### src/rtl/comm_pkg.sv
// Shared constants and types for the commutation monitor: gate bit indices,
// full-on patterns, phase encoding, fault codes and monitor states.
package comm_pkg;

  localparam int A_P = 5;
  localparam int A_N = 4;
  localparam int B_P = 3;
  localparam int B_N = 2;
  localparam int C_P = 1;
  localparam int C_N = 0;

  localparam logic [5:0] PH_A   = 6'b110000;
  localparam logic [5:0] PH_B   = 6'b001100;
  localparam logic [5:0] PH_C   = 6'b000011;
  localparam logic [5:0] N_MASK = 6'b010101;
  localparam logic [5:0] P_MASK = 6'b101010;

  typedef enum logic [1:0] {
    PHASE_NONE = 2'b00,
    PHASE_A    = 2'b01,
    PHASE_B    = 2'b10,
    PHASE_C    = 2'b11
  } phase_e;

  typedef enum logic [2:0] {
    NONE    = 3'd0,
    ILLEGAL = 3'd1,
    MULTI   = 3'd2,
    DWELL   = 3'd3,
    OPEN    = 3'd4
  } fault_e;

  typedef enum logic {
    RUN   = 1'b0,
    FAULT = 1'b1
  } state_e;

  function automatic logic [2:0] popcount6(input logic [5:0] v);
    logic [2:0] n;
    n = 3'd0;
    for (int i = 0; i < 6; i++) begin
      n = n + {2'b00, v[i]};
    end
    return n;
  endfunction

  function automatic logic is_full_on(input logic [5:0] v);
    return (v == PH_A) || (v == PH_B) || (v == PH_C);
  endfunction

endpackage

### src/rtl/commutation_monitor_gate_pattern_check.sv
// Combinational classifier for one gate sample and the step from the previous
// sample: pattern legality, full-on phase decode and step exception flags.
module gate_pattern_check
  import comm_pkg::*;
(
  input  logic [5:0] prev,
  input  logic [5:0] gate,
  output logic       legal,
  output logic [1:0] phase,
  output logic       prev_inter,
  output logic       changed,
  output logic       hamming_gt1,
  output logic       startup_ok,
  output logic       open_step
);

  logic [2:0] gate_cnt;
  logic [2:0] prev_cnt;
  logic       gate_full;

  always_comb begin
    gate_cnt    = popcount6(gate);
    prev_cnt    = popcount6(prev);
    gate_full   = is_full_on(gate);
    // Two gates are only safe as one full phase or two same-rail gates.
    legal       = (gate_cnt == 3'd0) || (gate_cnt == 3'd1) ||
                  ((gate_cnt == 3'd2) && (gate_full ||
                                          ((gate & N_MASK) == 6'b000000) ||
                                          ((gate & P_MASK) == 6'b000000)));
    prev_inter  = (prev != 6'b000000) && !is_full_on(prev);
    changed     = (prev != gate);
    hamming_gt1 = (popcount6(prev ^ gate) > 3'd1);
    startup_ok  = (prev == 6'b000000) && gate_full;
    open_step   = (gate == 6'b000000) && (prev_cnt == 3'd2);
    case (gate)
      PH_A:    phase = PHASE_A;
      PH_B:    phase = PHASE_B;
      PH_C:    phase = PHASE_C;
      default: phase = PHASE_NONE;
    endcase
  end

endmodule

### src/rtl/commutation_monitor.sv
// Safety monitor on the 6-bit commutation gate bus: latches a sticky short
// fault with cause code. `define COMM_MON_STATS_EN adds the comm_count output.
module commutation_monitor
  import comm_pkg::*;
#(
  parameter int DWELL_CYC = 1,
  parameter int CNT_W     = 16
) (
  input  logic             clk,
  input  logic             rst,
  input  logic             enable,
  input  logic [5:0]       gate,
  input  logic             fault_clr,
  output logic             short,
  output logic [2:0]       fault_code,
  output logic [1:0]       cur_phase
`ifdef COMM_MON_STATS_EN
  ,
  output logic [CNT_W-1:0] comm_count
`endif
);

  localparam logic [CNT_W-1:0] DWELL_LIM = CNT_W'(DWELL_CYC - 1);
  localparam logic [CNT_W-1:0] CNT_ONE   = {{(CNT_W-1){1'b0}}, 1'b1};
  localparam logic [CNT_W-1:0] CNT_MAX   = {CNT_W{1'b1}};

  state_e           state;
  state_e           state_next;
  logic             short_next;
  logic [2:0]       code_next;
  fault_e           code;
  logic [5:0]       prev;
  logic [CNT_W-1:0] dwell_cnt;
  logic             prev_en;

  logic       legal;
  logic [1:0] phase;
  logic       prev_inter;
  logic       changed;
  logic       hamming_gt1;
  logic       startup_ok;
  logic       open_step;

  gate_pattern_check u_check (
    .prev        (prev),
    .gate        (gate),
    .legal       (legal),
    .phase       (phase),
    .prev_inter  (prev_inter),
    .changed     (changed),
    .hamming_gt1 (hamming_gt1),
    .startup_ok  (startup_ok),
    .open_step   (open_step)
  );

  // Step checks only trust history recorded while monitoring was enabled.
  always_comb begin
    code = NONE;
    if (!legal) begin
      code = ILLEGAL;
    end else if (prev_en && changed) begin
      if (open_step) begin
        code = OPEN;
      end else if (hamming_gt1 && !startup_ok) begin
        code = MULTI;
      end else if (prev_inter && (dwell_cnt < DWELL_LIM)) begin
        code = DWELL;
      end else begin
        code = NONE;
      end
    end else begin
      code = NONE;
    end
  end

  always_comb begin
    state_next = state;
    short_next = short;
    code_next  = fault_code;
    case (state)
      RUN: begin
        if (enable && (code != NONE)) begin
          state_next = FAULT;
          short_next = 1'b1;
          code_next  = code;
        end else begin
          state_next = RUN;
        end
      end
      FAULT: begin
        if (fault_clr && (gate == 6'b000000)) begin
          state_next = RUN;
          short_next = 1'b0;
          code_next  = NONE;
        end else begin
          state_next = FAULT;
        end
      end
      default: begin
        state_next = RUN;
        short_next = 1'b0;
        code_next  = NONE;
      end
    endcase
  end

  always_ff @(posedge clk) begin
    if (rst) begin
      state      <= RUN;
      short      <= 1'b0;
      fault_code <= 3'd0;
      cur_phase  <= 2'b00;
      prev       <= 6'b000000;
      dwell_cnt  <= '0;
      prev_en    <= 1'b1;
    end else begin
      state      <= state_next;
      short      <= short_next;
      fault_code <= code_next;
      cur_phase  <= phase;
      prev       <= gate;
      prev_en    <= enable;
      if (changed) begin
        dwell_cnt <= '0;
      end else if (dwell_cnt != CNT_MAX) begin
        dwell_cnt <= dwell_cnt + CNT_ONE;
      end
    end
  end

`ifdef COMM_MON_STATS_EN
  logic [1:0] last_ph;

  // Counts phase-to-phase transfers; any fault forgets the starting phase.
  always_ff @(posedge clk) begin
    if (rst) begin
      last_ph    <= 2'b00;
      comm_count <= '0;
    end else if ((state == FAULT) || (code != NONE)) begin
      last_ph <= 2'b00;
    end else if (phase != PHASE_NONE) begin
      last_ph <= phase;
      if ((last_ph != 2'b00) && (phase != last_ph) && (comm_count != CNT_MAX)) begin
        comm_count <= comm_count + CNT_ONE;
      end
    end
  end
`else
  // Statistics counter not built.
`endif

endmodule

### config.mk
export PLATFORM = ihp-sg13g2
export DESIGN_NAME = commutation_monitor
export DESIGN_NICKNAME = d
export VERILOG_FILES = /design/src/rtl/comm_pkg.sv /design/src/rtl/commutation_monitor_gate_pattern_check.sv /design/src/rtl/commutation_monitor.sv
export SDC_FILE = /design/constraint.sdc
export NUM_CORES = 1
export LEC_CHECK = 0
export BUFFER_PORTS_ARGS = -buffer_cell sg13g2_buf_2
export CAP_MARGIN = 5
export CORE_MARGIN = 35
export CORE_UTILIZATION = 35
export DETAILED_ROUTE_END_ITERATION = 8
export GPL_TIMING_DRIVEN = 0
export PLACE_DENSITY = 0.66
export SKIP_LAST_GASP = 1
export SLEW_MARGIN = 0
export SYNTH_ARGS = -nofsm -noshare
export SYNTH_HDL_FRONTEND = slang
export SYNTH_SLANG_ARGS = --single-unit
### constraint.sdc
create_clock -name clk -period 1.2 [get_ports clk]
set_clock_uncertainty 0.05 [all_clocks]
set_input_delay 0.18 -clock clk [delete_from_list [all_inputs] [get_ports clk]]
set_output_delay 0.18 -clock clk [all_outputs]
set_load 0.01 [all_outputs]
==> results.md, run 1 <==
- Outcome: finished, violations left
- Failing checks: negative setup slack
- Slowest cell on crit path: sg13g2_nor4_1
- Mapped cell area: 1870 um^2
- Via count: 1076
- TritonCTS clock tree: built
- Largest cells by area after synthesis: sg13g2_dfrbpq_1 37%, sg13g2_xnor2_1 7.0%, sg13g2_xor2_1 5.4%
- Power consumption: 1.18 mW
- CP Data Arrival Time: 1.31 ns
- CP required: 1.22 ns
- Worst vdd rail ir drop: 3.88 mV
- Synthesis-stage register bit count: 14
- Largest net degree at the start of global routing: 9
- Die span in x: 143 um
- Clock root buffer: sg13g2_buf_4
- Shortest period the worst path allows: 1.30 ns
- Antenna Diode Count: 0
- Minimum setup slack among reg-to-reg paths: -0.07 ns
- Insertion delay of the later-clocked pin in the worst-skew pair: 0.18 ns
- Final WL: 4020 um
- Most frequent cells in the layout: 19 x sg13g2_buf_2, 19 x sg13g2_buf_1, 14 x sg13g2_tiehi
- Cell count after placement: 158
- RSZ-0062 raised after global routing: true
- Top cell type's share of synthesized area: 36.7%
- Count of final hold-check violations: 0
- Number of antenna violations at the first check in global routing: 0
- Die outline height: 143 um
- Final non-filler cell area: 2380 um^2
- Worst slack after detailed placement: -0.287 ns
- Half-perimeter wire length after detailed placement: 2940 um
- Setup tns final: -0.255 ns
- Via density: 5.94
- Area overhead of the layout relative to synthesis: 27.1%
- Number of cells on the worst hold path: 2
- Number of global-route vias before repair: 968
- Final cell count without fillers: 181
- Category of the worst setup path capture point: flop
- Io pins: 16
- Max-capacitance violation count: 0
- Length of routed Metal3 wiring: 1470 um
- Total leakage power: 175 nW
- Buffer depth of the longest clock path: 2
- Fraction of the core area covered by cells at the end of the flow: 47.8%
- Maximum clock rate: 0.771 GHz
- Post-placement cell area: 2120 um^2
- Total Nets Final: 192
- Period utilization: 108%
- Relative slew margins: 91.1%
- Hold slack: 0.0957 ns
- Worst slew pin tran: 0.222 ns
- Fraction of layout cells with a size suffix above 1: 22.1%
- Core area: 4960 um^2
- Number of cells produced by synthesis: 127
- CTS Sinks: 14
- Number of DRC violations after detailed-routing iteration 0: 36
- Most repeated library cell on the critical path: sg13g2_buf_2
- Gr usage total: 2.60%
- Cell Rows: 18
- Number of max-fanout violations in the final report: 0
- Initial standard-cell utilization of the core: 37.6%
- Wire length the detailed router placed on Metal2: 2360 um
- Reg clk slew, reported paths: 0.05 ns
- Count of distinct cell types in the synthesized netlist: 28
- Total Die Area: 20500 um^2
- Number of routed nets with antenna violations: 0
- First drt pass iteration count: 4
- Tap cell count: 0
- Weighted congestion at the end of routability-driven global placement: 0.471
- Mean instance size in the synthesized netlist: 14.7 um^2
- Final number of setup-violating endpoints: 5
- Final worst slack: -0.0962 ns
- Portion of the post-synthesis area used by sequential elements: 36.7%
- Per-cell routed wire length: 22.2 um
- Critical Path, Cell by Cell: buf_2 -> buf_2 -> buf_1 -> nor4_1 -> nand4_1 -> buf_2 -> nand2_1 -> nand2_1 -> nor4_2 -> nor3_1
- Detailed-routed wire length on Metal4: 186 um
- Max Slew Vio Count: 0
- Peak fanout along the critical path: 8
- Most instantiated flip-flop cell in the synthesis netlist: sg13g2_dfrbpq_1
- DR top layer: Metal4
- Worst R2R Path Depth: 7
- Number of remaining DRC errors: 0
- Hold bufs inserted after CTS: 0
- Number of buffers added by the clock tree synthesis step: 3
- Worst Setup Start Kind: input pin
- Total of warnings raised by yosys: 1
- CP Class: input pin to flop
- Post-synth top area cell: sg13g2_dfrbpq_1
- H-tree level count: 1
- Power Dens Cells: 497 nW/um^2
- Global-route wire length before repair: 6060 um
- Class of the tightest hold or removal check: input pin to flop
- Count of port buffers added during placement: 13
- Total congestion overflow: 0
- Highest cell delay on the worst timing path: 0.25 ns
## final cells by class
type	instances	area [um^2]
fillers	287	2590
multi-input cells	106	1140
inverters	1	5.44
tie cells	14	102
flip-flops and latches	14	693
clock buffers	4	50.8
plain buffers	5	67.1
repair buffers	37	318
## sequential cells by signal (all words and copies together) (netlist names)
signal,cells
state,1
prev,6
short,1
cur_phase,2
fault_code,3
prev_en,1
## report_power, final
group | total (mW) | switching (mW) | internal (mW)
Clock | 0.202 | 0.0998 | 0.102
Sequential | 0.679 | 0.0163 | 0.662
Combinational | 0.300 | 0.155 | 0.145
## Yosys cell counts, drive strengths merged (3+ instances only)
library cell	number
nand2	9
nor3	4
or2	5
xor2	7
nor2	12
nor4	6
dfrbpq	14
and2	9
a22oi	4
a221oi	4
nand3	7
a21o	6
o21ai	3
nand2b	4
nor2b	6
buf	5
xnor2	9
a21oi	4
nand4	4
## what timing repair did
action / in CTS / in global routing
setup buffers: 14 / 5
resized for setup: 3 / 9
cloned: 0 / 0
endpoints found under the setup margin: 5 / 5
pin swaps: 10 / 11
## kinds of logic after synthesis
group	count (synthesis)	synth area share, %
other cells	1	0.388
simple gates	69	33.3
buf+inv	6	3.88
xor+xnor	16	12.4
flops	14	36.7
compound gates	21	13.3
## critical path: cells and delay by family
kind / cells / cell delay [ns]
buffers and inverters: 4 / 0.40
and+or+nand+nor: 6 / 0.72
## path summary, 6_finish.rpt
kind | startpoint | to
setup reg to reg | prev[1] | fault_code[1]
hold / removal | gate[5] | cur_phase[1]
hold reg to reg | fault_code[0] | fault_code[0]
setup / recovery | gate[2] | short
## layer usage
metal	GRT usage, %	vias up
Metal5	0	-
Metal1	-	555
Metal4	0	0
Metal3	3.31	40
Metal2	7.55	481
No activity file was read; power rests on OpenSTA's default activity.
==> run 2, diff against run 1 <==
- BUFFER_PORTS_ARGS: -buffer_cell sg13g2_buf_2 -> -buffer_cell sg13g2_buf_4
==> run 2 against run 1 <==
Against the previous run: the flow still finishes with violations (negative setup slack); register-to-register slack about the same; sequential power hardly changed; sequential share of layout area decreased by 0.59 points; final area is 2.1% higher; maximum frequency grew 2.0%; flip-flop and latch count stayed put; largest cell class unchanged; highest routed layer unchanged.
==> results.md, run 2 (synthesized netlist as in run 1, its figures left out) <==
- Worst vdd rail ir drop: 2.90 mV (was 3.88 mV)
- Filler cell count: 297 (was 287)
- Number of flip-flops in the largest register: 6 (unchanged)
- Antenna Diode Count: 0 (unchanged)
- Failing checks: negative setup slack (unchanged)
- Period utilization: 106% (was 108%)
- Buffer depth of the longest clock path: 2 (unchanged)
- Power Dens Cells: 483 nW/um^2 (was 497 nW/um^2)
- Relative slew margins: 90.9% (was 91.1%)
- Fraction of layout cells with a size suffix above 1: 24.3% (was 22.1%)
- Category of the worst setup path capture point: flop (unchanged)
- Count of final hold-check violations: 0 (unchanged)
- Minimum setup slack among reg-to-reg paths: -0.07 ns (about the same)
- Number of remaining DRC errors: 0 (unchanged)
- Most frequent cells in the layout: 20 x sg13g2_buf_4, 14 x sg13g2_tiehi, 13 x sg13g2_buf_1 (was 19 x sg13g2_buf_2, 19 x sg13g2_buf_1, 14 x sg13g2_tiehi)
- Buf/Inv on CP: 0 (was 4)
- Die outline height: 143 um (unchanged)
- Number of antenna violations at the first check in global routing: 0 (unchanged)
- Worst setup path startpoint: prev[0] (was gate[2])
- Critical Path, Cell by Cell: xor2_1 -> xnor2_1 -> xnor2_1 -> a21o_2 -> a221oi_1 -> a21o_1 (was buf_2 -> buf_2 -> buf_1 -> nor4_1 -> nand4_1 -> buf_2 -> nand2_1 -> nand2_1 -> nor4_2 -> nor3_1)
- Initial standard-cell utilization of the core: 37.6% (unchanged)
- Io pins: 16 (unchanged)
- Outcome: finished, violations left (unchanged)
- Number of global-route vias before repair: 994 (was 968)
- Number of DRC violations after detailed-routing iteration 0: 29 (was 36)
- Largest net degree at the start of global routing: 9 (unchanged)
- Weighted congestion at the end of routability-driven global placement: 0.471 (about the same)
- Per-cell routed wire length: 22.9 um (was 22.2 um)
- Total Die Area: 20500 um^2 (unchanged)
- Cell count after placement: 158 (unchanged)
- Number of max-fanout violations in the final report: 0 (unchanged)
- Cell Rows: 18 (unchanged)
- Family with the most delay on the worst path: XOR/XNOR gates (was simple AND/OR/NAND/NOR gates)
- First drt pass iteration count: 4 (unchanged)
- Class of the tightest hold or removal check: input pin to flop (unchanged)
- Half-perimeter wire length after detailed placement: 3130 um (was 2940 um)
- Max Slew Vio Count: 0 (unchanged)
- Number of routed nets with antenna violations: 0 (unchanged)
- Final cell count without fillers: 177 (was 181)
- Count of port buffers added during placement: 13 (unchanged)
- Critical path depth in cells: 6 (was 10)
- Hold slack: 0.0944 ns (was 0.0957 ns)
- CTS Sinks: 14 (unchanged)
- Post-placement cell area: 2190 um^2 (was 2120 um^2)
- Worst R2R Path Depth: 6 (was 7)
- Worst Setup Start Kind: flop (was input pin)
- Insertion delay of the later-clocked pin in the worst-skew pair: 0.18 ns (about the same)
- Total congestion overflow: 0 (unchanged)
- Via density: 5.59 (was 5.94)
- End point of the critical path: fault_code[1] (was short)
- Final number of setup-violating endpoints: 5 (unchanged)
- Most repeated library cell on the critical path: sg13g2_xnor2_1 (was sg13g2_buf_2)
- Leading cell type in the layout, fill and taps excluded: sg13g2_buf_4
- Total leakage power: 171 nW (was 175 nW)
- Shortest period the worst path allows: 1.27 ns (was 1.30 ns)
- Max-capacitance violation count: 0 (unchanged)
- Final non-filler cell area: 2420 um^2 (was 2380 um^2)
- End of the worst register-to-register path: fault_code[1] (unchanged)
- Global-route wire length before repair: 6220 um (was 6060 um)
- Clock root buffer: sg13g2_buf_4 (unchanged)
- Area overhead of the layout relative to synthesis: 29.7% (was 27.1%)
- CP required: 1.22 ns (about the same)
- Setup tns final: -0.203 ns (was -0.255 ns)
- Slowest cell on crit path: sg13g2_dfrbpq_2 (was sg13g2_nor4_1)
- H-tree level count: 1 (unchanged)
- Via count: 990 (was 1076)
- Registers with the most flip-flops: prev (6), fault_code (3), cur_phase (2) (unchanged)
- Core area: 4960 um^2 (unchanged)
- Final WL: 4060 um (was 4020 um)
- Die span in x: 143 um (unchanged)
- Largest register by flop count: prev (unchanged)
- Highest cell delay on the worst timing path: 0.21 ns (was 0.25 ns)
- Maximum clock rate: 0.787 GHz (was 0.771 GHz)
- Number of buffers added by the clock tree synthesis step: 3 (unchanged)
- CP Data Arrival Time: 1.29 ns (was 1.31 ns)
- RSZ-0062 raised after global routing: true (unchanged)
- Reg clk slew, reported paths: 0.05 ns (about the same)
- Gr usage total: 2.65% (was 2.60%)
- Critical register-to-register path startpoint: prev[0] (was prev[1])
- Peak fanout along the critical path: 3 (was 8)
- Total Nets Final: 188 (was 192)
- Final worst slack: -0.0712 ns (was -0.0962 ns)
- Hold bufs inserted after CTS: 0 (unchanged)
- CP Class: flop to flop (was input pin to flop)
- TritonCTS clock tree: built (unchanged)
- Worst slack after detailed placement: -0.292 ns (was -0.287 ns)
- Worst slew pin tran: 0.229 ns (was 0.222 ns)
- Tap cell count: 0 (unchanged)
run 2: power breakdown:
group          internal [mW]  total (mW)  switching [mW]
registers              0.662       0.680          0.0178
clock network          0.102       0.203           0.101
logic                  0.139       0.289           0.150
run 2: layout make-up:
class | instances | area [um^2] | share of cell area [%]
Multi-Input combinational cell | 106 | 1160 | 47.8
Tie cell | 14 | 102 | 4.19
Sequential cell | 14 | 693 | 28.6
Inverter | 1 | 5.44 | 0.225
Buffer | 5 | 67.1 | 2.77
Clock buffer | 4 | 50.8 | 2.10
Timing Repair Buffer | 33 | 348 | 14.4
run 2: stage by stage:
step,util [%],total power [mW]
floorplan,-,0.857
global route,48.8,1.22
global placement,43.4,0.918
finish,48.8,1.17
CTS,48.3,1.16
detailed placement,44.2,0.928
run 2: worst min-delay path by stage:
| stage | from | to | slack (ns) | cells past startpoint |
|---|---|---|---|---|
| floorplan | gate[0] | prev[0] | 0.22 | 1 |
| global placement | fault_code[0] | fault_code[0] | 0.26 | 2 |
| detailed placement | fault_code[0] | fault_code[0] | 0.26 | 2 |
| CTS | gate[5] | cur_phase[1] | 0.09 | 2 |
| global route | gate[5] | cur_phase[1] | 0.09 | 2 |
| finish | gate[5] | cur_phase[1] | 0.09 | 2 |
run 2: per-layer routing:
layer	global-route usage, %	wire length, um	vias up
Metal2	7.46	2490	429
Metal4	0	67	0
Metal5	0	0	-
Metal1	-	-	544
Metal3	3.58	1510	17
run 2: repair_timing:
item | CTS | global route
setup buffers | 15 | 1
pin swaps | 13 | 10
hold endpoints to repair | 0 | 0
resized for setup | 8 | 5
setup endpoints to repair | 5 | 5
==> run 3, diff against run 2 <==
- CORE_AREA: unset -> 35 35 98 101
- CORE_MARGIN: 35 -> unset
- CORE_UTILIZATION: 35 -> unset
- DIE_AREA: unset -> 0 0 133 136
- PLACE_DENSITY: 0.66 -> 0.83
==> run 3 against run 2 <==
Against the previous run: the flow still finishes with violations (negative setup slack); cell count is 1.7% higher; die area is 12% lower; clock power is 23% lower; sequential power is 0.9% lower; global-route usage is 0.44 points higher; critical path depth is 4 higher; final area is 0.82% lower; critical path type is now input pin to flop; critical endpoint is now short; largest power group unchanged.
==> results.md, run 3 (synthesized netlist as in run 1, its figures left out) <==
- Gr usage total: 3.09% (was 2.65%)
- DR top layer: Metal4 (unchanged)
- Final worst slack: -0.113 ns (was -0.0712 ns)
- Final cell count without fillers: 180 (was 177)
- Total Die Area: 18100 um^2 (was 20500 um^2)
- TritonCTS clock tree: built (unchanged)
- Wire length the detailed router placed on Metal2: 2470 um (was 2490 um)
- Final non-filler cell area: 2400 um^2 (was 2420 um^2)
- Via density: 6.06 (was 5.59)
- Cell Rows: 16 (was 18)
- Post-placement cell area: 2190 um^2 (unchanged)
- Fraction of layout cells with a size suffix above 1: 21.1% (was 24.3%)
- Initial standard-cell utilization of the core: 49.1% (was 37.6%)
- Total Nets Final: 191 (was 188)
- Max-capacitance violation count: 0 (unchanged)
- Clock root buffer: sg13g2_buf_2 (was sg13g2_buf_4)
- Hold bufs inserted after CTS: 0 (unchanged)
- Number of flip-flops in the largest register: 6 (unchanged)
- First drt pass iteration count: 4 (unchanged)
- End of the worst register-to-register path: fault_code[1] (unchanged)
- RSZ-0062 raised after global routing: true (unchanged)
- Category of the worst setup path capture point: flop (unchanged)
- Class of the tightest hold or removal check: input pin to flop (unchanged)
- Die span in x: 133 um (was 143 um)
- Length of routed Metal3 wiring: 1520 um (was 1510 um)
- Number of antenna violations at the first check in global routing: 0 (unchanged)
- Total leakage power: 99.8 nW (was 171 nW)
- Setup tns final: -0.443 ns (was -0.203 ns)
- Number of buffers added by the clock tree synthesis step: 3 (unchanged)
- Period utilization: 109% (was 106%)
- Maximum clock rate: 0.762 GHz (was 0.787 GHz)
- Power Dens Cells: 466 nW/um^2 (was 483 nW/um^2)
- Outcome: finished, violations left (unchanged)
- Worst vdd rail ir drop: 3.88 mV (was 2.90 mV)
- Critical Path, Cell by Cell: buf_4 -> buf_2 -> buf_1 -> nor4_1 -> nand4_1 -> buf_2 -> nand2_1 -> nand2_1 -> nor4_2 -> nor3_1 (was xor2_1 -> xnor2_1 -> xnor2_1 -> a21o_2 -> a221oi_1 -> a21o_1)
- Worst R2R Path Depth: 6 (unchanged)
- Shortest period the worst path allows: 1.31 ns (was 1.27 ns)
- Number of global-route vias before repair: 1024 (was 994)
- Number of max-fanout violations in the final report: 0 (unchanged)
- Area taken by multi-input logic gates: 1130 um^2 (was 1160 um^2)
- Slowest cell on crit path: sg13g2_nor4_1 (was sg13g2_dfrbpq_2)
- Final number of setup-violating endpoints: 5 (unchanged)
- Weighted congestion at the end of routability-driven global placement: 0.468 (was 0.471)
- Hold slack: 0.110 ns (was 0.0944 ns)
- Relative slew margins: 90.7% (was 90.9%)
- Registers with the most flip-flops: prev (6), fault_code (3), cur_phase (2) (unchanged)
- Storage cell area: 691 um^2 (was 693 um^2)
- Global-route wire length before repair: 6360 um (was 6220 um)
- Via count: 1091 (was 990)
- Count of final hold-check violations: 0 (unchanged)
- Antenna Diode Count: 0 (unchanged)
- Worst slew pin tran: 0.233 ns (was 0.229 ns)
- Cell count after placement: 158 (unchanged)
- Peak fanout along the critical path: 8 (was 3)
- Largest register by flop count: prev (unchanged)
- Core area: 3800 um^2 (was 4960 um^2)
- CP Data Arrival Time: 1.34 ns (was 1.29 ns)
- Detailed-routed wire length on Metal4: 169 um (was 67 um)
- Max Slew Vio Count: 0 (unchanged)
- Worst setup path startpoint: gate[2] (was prev[0])
- Half-perimeter wire length after detailed placement: 3120 um (was 3130 um)
- Worst Setup Start Kind: input pin (was flop)
- Area overhead of the layout relative to synthesis: 28.6% (was 29.7%)
- Die outline height: 136 um (was 143 um)
- Per-cell routed wire length: 23.1 um (was 22.9 um)
- Reg clk slew, reported paths: 0.08 ns (was 0.05 ns)
- Total congestion overflow: 0 (unchanged)
- Number of remaining DRC errors: 0 (unchanged)
- Highest cell delay on the worst timing path: 0.27 ns (was 0.21 ns)
- Tap cell count: 0 (unchanged)
- Number of routed nets with antenna violations: 0 (unchanged)
- CP Class: input pin to flop (was flop to flop)
- Fraction of the core area covered by cells at the end of the flow: 63.2% (was 48.8%)
- Io pins: 16 (unchanged)
- Count of port buffers added during placement: 13 (unchanged)
- Worst slack after detailed placement: -0.319 ns (was -0.292 ns)
- CP required: 1.22 ns (about the same)
- End point of the critical path: short (was fault_code[1])
- Leading cell type in the layout, fill and taps excluded: sg13g2_buf_4 (unchanged)
- Filler cell count: 204 (was 297)
- Insertion delay of the later-clocked pin in the worst-skew pair: 0.18 ns (about the same)
- Largest net degree at the start of global routing: 9 (unchanged)
- Buffer depth of the longest clock path: 2 (unchanged)
- Minimum setup slack among reg-to-reg paths: -0.11 ns (was -0.07 ns)
- Most frequent cells in the layout: 18 x sg13g2_buf_4, 17 x sg13g2_buf_1, 14 x sg13g2_tiehi (was 20 x sg13g2_buf_4, 14 x sg13g2_tiehi, 13 x sg13g2_buf_1)
- Failing checks: negative setup slack (unchanged)
- Final WL: 4160 um (was 4060 um)
- Power consumption: 1.12 mW (was 1.17 mW)
- Critical register-to-register path startpoint: prev[4] (was prev[0])
- Number of DRC violations after detailed-routing iteration 0: 94 (was 29)
- CTS Sinks: 14 (unchanged)
- H-tree level count: 1 (unchanged)
-- run 3: cell types whose count changed in the layout (fill, tap and decap cells not counted) --
| cell | previous run | this run |
|---|---|---|
| sg13g2_buf_1 | 13 | 17 |
| sg13g2_buf_4 | 20 | 18 |
| sg13g2_nor4_1 | 2 | 4 |
| sg13g2_nor4_2 | 4 | 2 |
| sg13g2_a21oi_1 | 2 | 3 |
| sg13g2_a21oi_2 | 2 | 1 |
| sg13g2_buf_2 | 9 | 10 |
| sg13g2_dfrbpq_1 | 10 | 11 |
| sg13g2_dfrbpq_2 | 4 | 3 |
-- run 3: worst max-delay path: cells and delay by family --
kind / cells / cell delay [ns]
AND/OR/NAND/NOR: 6 / 0.73
buffers and inverters: 4 / 0.42
-- run 3: what timing repair did --
item,CTS,global route
setup endpoints to repair,5,5
resized for setup,3,4
hold endpoints to repair,0,0
pin swaps,16,13
setup buffers,15,3
-- run 3: area by class of cell --
cell class	count	share of cell area [%]
multi-input cells	106	47.0
flip-flops and latches	14	28.8
repair buffers	36	15.5
tie cells	14	4.23
plain buffers	5	2.79
clock buffers	4	1.43
inverters	1	0.226
-- run 3: layer usage --
layer / vias to the layer above / GRT usage, %
Metal4: 0 / 0
Metal1: 550 / -
Metal5: - / 0
Metal2: 498 / 9.36
Metal3: 43 / 3.69
-- run 3: power by group --
| part | total, mW | internal (mW) | switching [mW] |
|---|---|---|---|
| Combinational | 0.289 | 0.140 | 0.149 |
| Sequential | 0.674 | 0.657 | 0.0179 |
| Clock | 0.156 | 0.0597 | 0.0966 |
-- run 3: worst min-delay path by stage --
stage	endpoint	slack [ns]	depth (start not counted)	start
6_report	prev[0]	0.11	2	gate[0]
5_1_grt	prev[0]	0.09	2	gate[0]
4_1_cts	prev[0]	0.10	2	gate[0]
3_5_place_dp	fault_code[0]	0.26	2	fault_code[0]
3_3_place_gp	fault_code[0]	0.25	2	fault_code[0]
2_1_floorplan	prev[0]	0.22	1	gate[0]
